<file path="src/rtl/rep3_serial_tx.sv">
`default_nettype none
// ============================================================================
// Module      : rep3_serial_tx
// Description : Transmit end of the triple-repetition serial link. Takes a
//               parallel word over a valid/ready handshake and sends it LSB
//               first, each data bit as three identical line symbols, framed
//               by one low start symbol and one high stop symbol. The line
//               idles high. Each symbol is held for CLKS_PER_SYM cycles.
// Ports       : clk        - system clock, rising-edge active
//               rst        - synchronous active-high reset
//               in_data    - word to transmit, sampled only on accept
//               in_valid   - in_data is valid
//               in_ready   - high only while idle (word can be accepted)
//               tx_line    - registered serial line output, idle high
//               tx_busy    - registered, high during START, DATA and STOP
//               frame_done - registered one-cycle pulse after the stop symbol
// Revision    : 1.0 - initial release
// ============================================================================
module rep3_serial_tx #(
  parameter int WIDTH        = 8,
  parameter int CLKS_PER_SYM = 4
) (
  input  logic             clk,
  input  logic             rst,
  input  logic [WIDTH-1:0] in_data,
  input  logic             in_valid,
  output logic             in_ready,
  output logic             tx_line,
  output logic             tx_busy,
  output logic             frame_done
);

  // Counter widths are kept at least one bit so WIDTH=1 / CLKS_PER_SYM=1 work.
  localparam int c_BW = (WIDTH > 1)        ? $clog2(WIDTH)        : 1;
  localparam int c_CW = (CLKS_PER_SYM > 1) ? $clog2(CLKS_PER_SYM) : 1;

  localparam logic [c_BW-1:0] c_LAST_BIT = c_BW'(WIDTH - 1);
  localparam logic [c_CW-1:0] c_LAST_CLK = c_CW'(CLKS_PER_SYM - 1);
  localparam logic [1:0]      c_LAST_REP = 2'd2;

  localparam logic [1:0] c_IDLE  = 2'd0;
  localparam logic [1:0] c_START = 2'd1;
  localparam logic [1:0] c_DATA  = 2'd2;
  localparam logic [1:0] c_STOP  = 2'd3;

  logic [1:0]       r_state;
  logic [c_CW-1:0]  r_clk_cnt;
  logic [1:0]       r_rep_cnt;
  logic [c_BW-1:0]  r_bit_idx;
  logic [WIDTH-1:0] r_shift;

  logic             w_sym_end;
  logic [WIDTH-1:0] w_shift_next;

  assign in_ready     = (r_state == c_IDLE);
  assign w_sym_end    = (r_clk_cnt == c_LAST_CLK);
  assign w_shift_next = r_shift >> 1;

  always_ff @(posedge clk) begin
    if (rst) begin
      r_state    <= c_IDLE;
      r_clk_cnt  <= '0;
      r_rep_cnt  <= '0;
      r_bit_idx  <= '0;
      r_shift    <= '0;
      tx_line    <= 1'b1;
      tx_busy    <= 1'b0;
      frame_done <= 1'b0;
    end else begin
      frame_done <= 1'b0;
      case (r_state)
        c_IDLE: begin
          if (in_valid) begin
            r_shift   <= in_data;
            r_state   <= c_START;
            r_clk_cnt <= '0;
            tx_line   <= 1'b0;
            tx_busy   <= 1'b1;
          end
        end

        c_START: begin
          if (w_sym_end) begin
            r_clk_cnt <= '0;
            r_state   <= c_DATA;
            r_rep_cnt <= '0;
            r_bit_idx <= '0;
            tx_line   <= r_shift[0];
          end else begin
            r_clk_cnt <= r_clk_cnt + 1'b1;
          end
        end

        c_DATA: begin
          if (w_sym_end) begin
            r_clk_cnt <= '0;
            if (r_rep_cnt == c_LAST_REP) begin
              // Third copy of this bit done: move on to the next bit or stop.
              r_shift   <= w_shift_next;
              r_rep_cnt <= '0;
              if (r_bit_idx == c_LAST_BIT) begin
                r_state <= c_STOP;
                tx_line <= 1'b1;
              end else begin
                r_bit_idx <= r_bit_idx + 1'b1;
                // Line must show the next bit in the same cycle the shift
                // register advances, so drive it from the shifted value.
                tx_line   <= w_shift_next[0];
              end
            end else begin
              r_rep_cnt <= r_rep_cnt + 1'b1;
            end
          end else begin
            r_clk_cnt <= r_clk_cnt + 1'b1;
          end
        end

        c_STOP: begin
          if (w_sym_end) begin
            r_clk_cnt  <= '0;
            r_state    <= c_IDLE;
            tx_line    <= 1'b1;
            tx_busy    <= 1'b0;
            frame_done <= 1'b1;
          end else begin
            r_clk_cnt <= r_clk_cnt + 1'b1;
          end
        end

        default: begin
          r_state <= c_IDLE;
          tx_line <= 1'b1;
          tx_busy <= 1'b0;
        end
      endcase
    end
  end

endmodule
`default_nettype wire

</file>
<file path="config.mk">
export PLATFORM = asap7
export DESIGN_NAME = rep3_serial_tx
export DESIGN_NICKNAME = d
export VERILOG_FILES = /design/src/rtl/rep3_serial_tx.sv
export SDC_FILE = /design/constraint.sdc
export NUM_CORES = 1
export LEC_CHECK = 0
export BUFFER_PORTS_ARGS = -buffer_cell BUFx2_ASAP7_75t_R
export CORE_MARGIN = 0.75
export CORE_UTILIZATION = 61
export CORNER = TC
export CTS_CLUSTER_SIZE = 16
export DETAILED_ROUTE_END_ITERATION = 8
export PLACE_DENSITY = 0.86
export RECOVER_POWER = 50
export SETUP_SLACK_MARGIN = 20.0
export SYNTH_ARGS = -nofsm -noshare
export SYNTH_HDL_FRONTEND = slang
export SYNTH_SLANG_ARGS = --single-unit
</file>
<file path="constraint.sdc">
# times in ps, capacitances in fF
create_clock -name clk -period 360 [get_ports clk]
set_input_delay 54 -clock clk [delete_from_list [all_inputs] [get_ports clk]]
set_output_delay 54 -clock clk [all_outputs]
set_load 3 [all_outputs]
</file>
### Word-level counts from Yosys, hierarchy flattened

Index checks and enable logic that the tools add are counted.

* bits in registers: 20
* output and inout bits: 4

* multiplexer cells: 33
* bitwise operators: 1
* reductions and logical operators: 12
* eq/ne operators: 13
* add/sub/neg operators: 3

Operators by type and width (number)
* $mux 8: 3
* $mux 2: 10
* $pmux 8 s2: 1
* $ne 2x2->1 const B: 7
* $mux 3: 4
* $reduce_and 5->1: 2
* $mux 1: 9
* $eq 2x2->1 const B: 4
* $pmux 2 s2: 2
* $pmux 2 s4: 1
* $pmux 3 s2: 1
* $reduce_and 3->1: 2
* $reduce_and 6->1: 1
* $reduce_bool 2->1: 3
* $add 2x1->2 const B: 2
* $pmux 1 s4: 1
* $reduce_and 4->1: 1
* $add 3x1->3 const B: 1
* $eq 3x3->1 const B: 1
* $reduce_or 3->1: 1
* $eq 2x1->1 const B: 1
* $logic_not 2->1: 1
* $pmux 1 s2: 1
* $reduce_or 2->1: 1
* $not 1->1: 1

### Logic depth before layout (Yosys ltp)

Gate-level depths: netlist (run 1).

* depth in word-level cells: 5
* gate-level depth with buffers: 6

### Worst setup path after synthesis (run 1)

OpenSTA, ideal clock, no wires.

* path kind: reg2reg
* start: reg r_state[1]
* end: reg r_shift[0]
* arrival time: 238.7 ps
* buffers on the path: 1
* cell stages (with the launch flop): 7
* slack: 101.0 ps
* setup time: 20.3 ps
* cells stage by stage: DFFHQNx1 > NAND2x2 > INVx5 > AO32x1 > BUFx6f > OA211x2 > AOI211x1

* word-level cells in the longest chain between the ends: 3

RTL lines
* start, declared: RTL line 46 `logic [1:0] r_state;`
* start signal, assigned: RTL line 61 `r_state <= c_IDLE;`
* start signal, assigned: RTL line 75 `r_state <= c_START;`
* start signal, assigned: RTL line 85 `r_state <= c_DATA;`
* $logic_not 2->1 (*)
* via in_ready: RTL line 27 `output logic in_ready,`
* $ne 2x2->1 (no line) / $reduce_bool 2->1 (equally long branches)
* $reduce_and 4->1 (no line)
* end signal, assigned: RTL line 74 `r_shift <= in_data;`
* end signal, assigned: RTL line 99 `r_shift <= w_shift_next;`
* end, declared: RTL line 50 `logic [WIDTH-1:0] r_shift;`

Mark *: on every way through the listed nets, which the timed path passes. The rest lies on a longest branch.
A chain may end at the register's enable or synchronous reset.

### Worst setup path in the final report (run 1)

* start: reg r_state[0]
* end: reg r_shift[2]

* word-level cells in the longest chain between the ends: 3

RTL lines
* $eq 2x2->1 / $logic_not 2->1 (equally long branches): RTL line 71 `case (r_state)`
* $ne 2x2->1 (no line) / $reduce_bool 2->1 (equally long branches)
* $reduce_and 4->1 (no line)

Several ways; a longest one is shown, not always the timed one.

==> results.txt, run 1 <==
I/O pin total: 15
Crit path capture type: register
CTS Buf Count: 3
Largest net degree at the start of global routing: 17
Hold Buf Count CTS: 0
Clock skew: 3.82 ps
Worst-path clk slew: 35 ps
Worst-margin pin slew: 131 ps
Period utilization: 82.9%
Die Wd: 6.64 µm
TritonCTS clock tree: done
Unrepaired setup endpoints after global routing: no
Compound-Gate Fraction of Synth Area: 29.9%
Post-DP HPWL: 194 µm
# setup viols final: 0
GP Congestion: 0.510
GRT busiest layer: M2
First-pass GRT wire length: 438 µm
M2 Use GR: 17.2%
Max Cap Viol: 0
Final hold violations: 0
Core Footprint: 24.9 µm²
Slew Limit Fails: 0
Comb power frac: 23.5%
Syn avg cell area: 0.137 µm²
First-pass detailed-route iteration total: 2
Status: finished, final reports clean
Antenna cells: 0
Nets: 144
CTS H-tree depth: 1
F_max: 3.35 GHz
Setup Fix Bufs, Post-CTS: 0
GRT M4 Usage: 2.08%
Area share of the largest cell type after synthesis: 36.2%
Longest Clk Path Bufs: 2
CP Launch Type: register
TNS Setup: 0 ps
Commonest non-fill, non-tap cells in the layout: DFFHQNx1 (20), BUFx2 (17), OA211x2 (12)
Crit path required time: 392 ps
Max_slew headroom: 59.2%
Synth unique cells: 32
Leakage power: 14.7 nW
Post-synthesis simple-gate area fraction: 26.2%
Buffers on Ports: 14
Fin Hold WS: 36.5 ps
Pint: 0.102 mW
Synth Register Bits: 20
Clk network pwr share: 23.4%
Chip height: 6.64 µm
Total Wirelength: 250 µm
CTS-repair resized insts: 0
Initial core utilization: 64.6%
Crit path DAT: 331 ps
Most area-hungry cell type in the Yosys netlist: DFFHQNx1
Mapped cell area: 16.1 µm²
Most area-consuming cells after synthesis: DFFHQNx1 (36%), OA211x2 (8.7%), AOI211x1 (7.6%)
Die area: 44.1 µm²
Worst Hold Class: in2reg
Post-DR wirelength/cell: 1.49 µm
Vias in the first global route: 1056
Aggregate global routing overflow: 0
Syn Inst Count: 118
Switch share: 30.2%
Post-DRT Antenna Nets: 0
Register area share after synthesis: 36.2%
Fin crit period: 298 ps
Vias per cell: 6.55
Placed cell area: 17.7 µm²
Xor-xnor portion of the synthesized cell area: 1.09%
Share of layout cells above drive strength 1: 37.1%
Max IR drop VDD: 0.00363 V
Max FO, Critical Path: 11
Largest family of logic cells by synthesized area: compound AO/OA/AOI/OAI gates
Post-synthesis adder-cell area fraction: 0%
Most common cell after layout, fill and taps aside: DFFHQNx1
Total GRT Usage: 7.94%
Synth warn: 1
Clock Tree Root: BUFx2
Syn Nets: 129
FF-to-FF setup slack: 62 ps
Starting DRT DRC Count: 27
Pwr/cell area: 8150 nW/µm²
DRC: 0
Fin area: 17.9 µm²
Sequential share of power: 53.2%
Clock sink total: 20
Area growth from synthesis to layout: 11.2%
Vias: 1101
Worst skew pair latency: 47 ps
Sw power: 0.0440 mW
Row count: 18
M3 global-route usage: 16.5%
Setup CP Type: reg2reg
[kinds of logic (layout without fill, tap and decap cells)]
logic type,after synthesis,after routing
AO/OA/AOI/OAI,38,38
XOR/XNOR,1,1
buffers and inverters,16,30
flip-flops,20,20
AND/OR/NAND/NOR,43,43
[Yosys cell counts (all sizes together)]
| cell type | n |
|---|---|
| NOR2 | 8 |
| AOI21 | 3 |
| AND2 | 7 |
| BUF | 4 |
| XOR2 | 1 |
| DFFHQN | 20 |
| OR4 | 3 |
| AND3 | 2 |
| OR3 | 4 |
| INV | 12 |
| AOI22 | 1 |
| OAI22 | 2 |
| OAI21 | 1 |
| OA211 | 12 |
| OR2 | 5 |
| AOI211 | 7 |
| AOI221 | 1 |
| AND4 | 2 |
| OA21 | 4 |
| NAND2 | 11 |
| AO21 | 5 |
| AO32 | 2 |
| AND5 | 1 |
[critical path, cell delays in order (launching register included)]
cell	delay, ps
DFFHQNx1	92
NAND2x1	59
INVx5	16
AO32x1	50
OA211x2	48
AOI211x1	17
[final cells by class]
class	instances	area [µm²]
Fill cell	136	7.01
Tap cell	36	1.05
Multi-Input combinational cell	82	9.10
Inverter	12	0.583
Sequential cell	20	5.83
Timing Repair Buffer	14	1.02
Clock buffer	4	0.335
[state kept, by name (all words and copies together), names as in the netlist]
name        flops
r_bit_idx       3
frame_done      1
tx_busy         1
r_shift         8
r_rep_cnt       2
tx_line         1
r_clk_cnt       2
r_state         2
[path summary, 6_finish.rpt]
path / start / end / depth (start not counted)
worst max register to register: r_state[0]$_SDFFE_PP0P_ / r_shift[2]$_SDFFE_PP0P_ / 5
worst min register to register: r_shift[0]$_SDFFE_PP0P_ / r_shift[0]$_SDFFE_PP0P_ / 1
worst max-delay path: r_state[0]$_SDFFE_PP0P_ / r_shift[2]$_SDFFE_PP0P_ / 5
worst min-delay path: rst / r_clk_cnt[0]$_SDFFE_PP0P_ / 2
[stage by stage]
| stage | power [mW] | cells | worst slack, ps | util [%] |
|---|---|---|---|---|
| floorplan | 0.111 | 118 | 101 | - |
| global placement | 0.115 | 164 | 82.5 | 71.2 |
| detailed placement | 0.115 | 164 | 78.4 | 71.2 |
| CTS | 0.147 | 168 | 71.6 | 72.5 |
| global route | 0.151 | 168 | 48.6 | 71.9 |
| finish | 0.146 | 168 | 61.6 | 71.9 |
[power groups by stage]
stage / Combinational (mW) / Sequential, mW / Clock (mW)
after floorplan: 0.0321 / 0.0788 / 0
after global placement: 0.0340 / 0.0809 / 0
after detailed placement: 0.0343 / 0.0810 / 0
after CTS: 0.0344 / 0.0782 / 0.0345
after global routing: 0.0362 / 0.0781 / 0.0364
final: 0.0342 / 0.0776 / 0.0341
[per-layer routing]
metal	vias to the layer above	routed length, µm
M1	449	-
M2	584	94
M3	58	129
M4	10	16
M5	0	9
M6	0	0
M7	-	0
(Power assumes the default switching activity.)
==> run 2: changes to the inputs <==
--- a/config.mk
+++ b/config.mk
@@ -7,11 +7,11 @@
 export LEC_CHECK = 0
 export BUFFER_PORTS_ARGS = -buffer_cell BUFx2_ASAP7_75t_R
 export CORE_MARGIN = 0.75
-export CORE_UTILIZATION = 61
+export CORE_UTILIZATION = 51
 export CORNER = TC
 export CTS_CLUSTER_SIZE = 16
 export DETAILED_ROUTE_END_ITERATION = 8
-export PLACE_DENSITY = 0.86
+export PLACE_DENSITY = 0.78
 export RECOVER_POWER = 50
 export SETUP_SLACK_MARGIN = 20.0
 export SYNTH_ARGS = -nofsm -noshare
==> constraint.sdc (replaced) <==
# times in ps, capacitances in fF
create_clock -name clk -period 265 [get_ports clk]
set_input_delay 39.75 -clock clk [delete_from_list [all_inputs] [get_ports clk]]
set_output_delay 39.75 -clock clk [all_outputs]
set_load 3 [all_outputs]
==> run 2 against run 1 <==
  * Clock skew increased by 1.6 ps
  * Final cell count grew 8.9%
  * Combinational power is 60% higher
  * Sequential share of layout area shrank 1.9 points
  * Power increased by 38%
  * Non-clock buffer count grew 9
  * Routed wire length grew 18%
  * Clock power increased by 24%
==> results.txt, run 2 (synthesized netlist as in run 1, its figures left out) <==
Status: finished, final reports clean
Setup CP Type: reg2out
Top Registers: r_shift x8, r_bit_idx x3
First-pass detailed-route iteration total: 4
Crit path required time: 225 ps
Max_slew headroom: 76.9%
Unrepaired setup endpoints after global routing: yes
Worst Hold Class: in2reg
I/O pin total: 15
Clock sink total: 20
Area growth from synthesis to layout: 18.6%
Crit path capture type: primary output
Aggregate global routing overflow: 0
Starting DRT DRC Count: 14
CP Launch Type: register
M4 wire length: 29 µm
Vias: 1205
Period utilization: 92.5%
GP Congestion: 0.513
Final hold violations: 0
First-pass GRT wire length: 473 µm
CTS Buf Count: 3
Nets: 155
Worst-path clk slew: 38 ps
Commonest non-fill, non-tap cells in the layout: BUFx2 (20), DFFHQNx1 (18), OA211x2 (12)
Buffers on Ports: 14
Post-DP HPWL: 206 µm
Core Footprint: 30.0 µm²
Max IR drop VDD: 0.00589 V
Antenna cells: 0
TNS Setup: 0 ps
DRT M2 WL: 111 µm
Vias per cell: 6.58
Fin crit period: 245 ps
Crit path DAT: 205 ps
Initial core utilization: 53.6%
TritonCTS clock tree: done
M3 wire len: 146 µm
Total GRT Usage: 7.41%
Post-DRT Antenna Nets: 0
# setup viols final: 0
Post-DR wirelength/cell: 1.62 µm
Worst skew pair latency: 49 ps
Row count: 20
Largest net degree at the start of global routing: 17
Chip height: 7.12 µm
Max FO, Critical Path: 5
Die Wd: 7.12 µm
Max reg flops: 8
Clock Tree Root: BUFx2
Clock skew: 5.45 ps
Leakage power: 16.4 nW
Longest Clk Path Bufs: 2
Most common cell after layout, fill and taps aside: BUFx2
Pwr/cell area: 10600 nW/µm²
Total Wirelength: 296 µm
CTS H-tree depth: 1
DRC: 0
Share of layout cells above drive strength 1: 44.8%
Max Cap Viol: 0
Fin area: 19.1 µm²
F_max: 4.08 GHz
Die area: 50.7 µm²
Worst-margin pin slew: 73.8 ps
Vias in the first global route: 1136
Slew Limit Fails: 0
Biggest register: r_shift
Placed cell area: 18.3 µm²
-- run 2: changes by cell type in the layout (fill, tap and decap cells not counted), moves of 2 or more --
cell      delta
BUFx3        +5
DFFHQNx1     -2
BUFx2        +3
INVx1        -2
DFFHQNx2     +2
-- run 2: final cells by class --
| cell class | instances | area [µm²] |
|---|---|---|
| repair buffers | 23 | 1.82 |
| clock inverters | 1 | 0.0729 |
| inverters | 12 | 0.642 |
| fillers | 152 | 10.9 |
| multi-input cells | 84 | 9.32 |
| well taps | 40 | 1.17 |
| flip-flops and latches | 20 | 5.86 |
| clock buffers | 3 | 0.219 |
-- run 2: metal layers --
metal	vias to the layer above	part of all wire [%]	GRT usage, %
M4	17	9.8	2.02
M2	628	38	16.8
M1	476	-	-
M6	0	0	0
M3	84	49	14.7
M5	0	3.0	2.52
M7	-	0	0
-- run 2: worst paths after layout --
| kind | start | to | slack, ps | depth (start not counted) |
|---|---|---|---|---|
| setup / recovery | r_state[1]$_SDFFE_PP0P_ | in_ready | 20 | 3 |
| hold / removal | in_data[7] | r_shift[7]$_SDFFE_PP0P_ | 22 | 3 |
| hold reg to reg | r_bit_idx[2]$_SDFFE_PP0P_ | r_bit_idx[2]$_SDFFE_PP0P_ | 57 | 1 |
| setup reg to reg | r_state[1]$_SDFFE_PP0P_ | r_state[0]$_SDFFE_PP0P_ | 21 | 6 |
-- run 2: critical path, stage by stage, from the launching register on --
cell,delay [ps]
DFFHQNx2,81
NAND2x1,36
INVx5,14
BUFx2,26
-- run 2: report_power, final --
| part | leakage [nW] | total, mW | internal [mW] | switching, mW |
|---|---|---|---|---|
| logic | 11.6 | 0.0546 | 0.0263 | 0.0284 |
| registers | 4.57 | 0.105 | 0.0984 | 0.00651 |
| clock network | 0.281 | 0.0423 | 0.0133 | 0.0289 |
-- run 2: what timing repair did --
action	CTS	global route
endpoints found under the setup margin	9	10
setup buffers	1	3
gates cloned	0	2
gates resized for setup	2	3
hold buffers	0	0
pin swaps	0	4
-- run 2: through the flow --
stage                     total power, mW  cells  hold WS, ps  worst slack (ps)  utilization (%)
after global placement              0.159    173         57.3              15.4             61.0
after floorplan                     0.151    118         37.9              15.9                -
final                               0.202    183         21.6              19.8             63.6
after global routing                0.209    183         19.5              11.1             63.6
after detailed placement            0.160    173         58.1              14.4             61.0
after CTS                           0.199    178         22.0              20.4             62.3
==> run 3: changes to the inputs <==
--- a/config.mk
+++ b/config.mk
@@ -6,7 +6,7 @@
 export NUM_CORES = 1
 export LEC_CHECK = 0
 export BUFFER_PORTS_ARGS = -buffer_cell BUFx2_ASAP7_75t_R
-export CORE_MARGIN = 0.75
+export CORE_MARGIN = 1
 export CORE_UTILIZATION = 51
 export CORNER = TC
 export CTS_CLUSTER_SIZE = 16
==> run 3 against run 2 <==
  * Die area up 15%
  * Maximum frequency fell by 0.97%
  * Clock-buffer cell count is 1 higher
  * Clock power up 1%
  * Setup slack got worse by 2.4 ps
  * Largest cell class unchanged
  * Register-to-register slack got worse by 3 ps
  * Critical endpoint is now r_state[0]$_SDFFE_PP0P_
  * Critical path type is now reg2reg
  * Non-clock buffer count grew 1
  * Power rose by 1.1%
  * Sequential power barely moved
  * Critical path depth grew 2
==> results.txt, run 3 (synthesized netlist as in run 1, its figures left out) <==
Status: finished, final reports clean
Unrepaired setup endpoints after global routing: yes
Post-DP HPWL: 212 µm
Slew Limit Fails: 0
Placed cell area: 18.3 µm²
Fin crit period: 248 ps
I/O pin total: 15
Clock skew: 3.93 ps
Setup CP Type: reg2reg
Die area: 58.1 µm²
DRC: 0
Period utilization: 93.4%
First-pass GRT wire length: 494 µm
CP Launch Type: register
Nets: 156
Worst-path clk slew: 35 ps
Total Wirelength: 304 µm
Clock Tree Root: BUFx2
GP Congestion: 0.476
Crit-path cells: OA211x2, BUFx3, OR4x1, OA21x2, NOR2x1
# setup viols final: 0
Core Footprint: 30.0 µm²
Chip height: 7.62 µm
Top delay family on crit path: flip-flops
TritonCTS clock tree: done
Total GRT Usage: 6.50%
Final setup margin: 17.4 ps
Vias: 1228
F_max: 4.04 GHz
Worst skew pair latency: 47 ps
Crit path required time: 302 ps
Antenna cells: 0
Clock sink total: 20
Biggest register: r_shift
Crit path buffers/inverters: 1
Max Cap Viol: 0
Initial core utilization: 53.6%
Share of layout cells above drive strength 1: 44.4%
Area growth from synthesis to layout: 19.3%
CTS H-tree depth: 1
Layout Utilization: 64.0%
Longest Clk Path Bufs: 2
Max FO, Critical Path: 6
Fin area: 19.2 µm²
DP Cell Count: 173
First-pass detailed-route iteration total: 3
Vias per cell: 6.67
Leakage power: 16.5 nW
Aggregate global routing overflow: 0
Starting DRT DRC Count: 42
Row count: 20
Crit-path slowest cell: DFFHQNx1
Max_slew headroom: 76.5%
CTS Buf Count: 3
M3 wire len: 152 µm
Die Wd: 7.62 µm
Max IR drop VDD: 0.00758 V
DRT M2 WL: 115 µm
M4 wire length: 24 µm
Worst Hold Class: in2reg
Max reg flops: 8
Vias in the first global route: 1132
Buffers on Ports: 14
Final hold violations: 0
Largest net degree at the start of global routing: 17
Pre-CTS WS: 14.1 ps
Top Registers: r_shift x8, r_bit_idx x3
Worst-margin pin slew: 75.2 ps
Pwr Total: 0.204 mW
Crit path capture type: register
Post-DR wirelength/cell: 1.65 µm
Max stage delay on crit path: 84 ps
Fin Hold WS: 23.8 ps
Commonest non-fill, non-tap cells in the layout: BUFx2 (19), DFFHQNx1 (19), OA211x2 (12)
Pwr/cell area: 10600 nW/µm²
Post-DRT Antenna Nets: 0
Post-Layout Cell Count: 184
Crit path DAT: 285 ps
TNS Setup: 0 ps
-- run 3: cell count changes in the layout (fill, tap and decap cells not counted) --
cell	before	now
BUFx3	5	8
AND2x4	0	1
AND2x6	1	0
BUFx2	20	19
DFFHQNx1	18	19
DFFHQNx2	2	1
INVx1	9	10
INVx2	1	0
INVx3	1	0
NAND2x1	11	10
NAND2x2	1	2
-- run 3: repair_timing --
action,CTS,global route
setup buffers,0,5
setup endpoints to repair,9,10
cloned,1,1
pin swaps,2,4
hold buffers,0,0
endpoints found under the hold margin,0,0
gates resized for setup,3,3
-- run 3: path summary, 6_finish.rpt --
check	start	endpoint	slack, ps	cells after the start
max reg2reg	r_state[0]$_SDFFE_PP0P_	r_state[0]$_SDFFE_PP0P_	17	5
max	r_state[0]$_SDFFE_PP0P_	r_state[0]$_SDFFE_PP0P_	17	5
min	in_data[7]	r_shift[7]$_SDFFE_PP0P_	24	3
min reg2reg	r_shift[6]$_SDFFE_PP0P_	r_shift[6]$_SDFFE_PP0P_	57	1
-- run 3: cell type report --
class / instances / area [µm²]
fillers: 163 / 10.8
repair buffers: 24 / 1.94
well taps: 40 / 1.17
multi-input cells: 84 / 9.35
flip-flops and latches: 20 / 5.85
clock buffers: 4 / 0.292
inverters: 12 / 0.627
-- run 3: tightest hold or removal path, cell delays in order --
cell and delay, ps:
BUFx2 15, AND3x1 13, OA21x2 22
-- run 3: where the power goes --
part / switching [mW] / leakage [nW] / internal [mW]
Combinational: 0.0286 / 11.7 / 0.0276
Sequential: 0.00669 / 4.52 / 0.0982
Clock: 0.0274 / 0.273 / 0.0154
-- run 3: per-layer routing --
metal  global-route usage, %  part of all wire (%)  vias up
M7                         0                     0        -
M6                         0                     0        0
M5                      2.02                   3.9        0
M4                      2.40                   7.9       14
M3                      13.0                    50       67
M2                      14.3                    38      669
M1                         -                     -      478
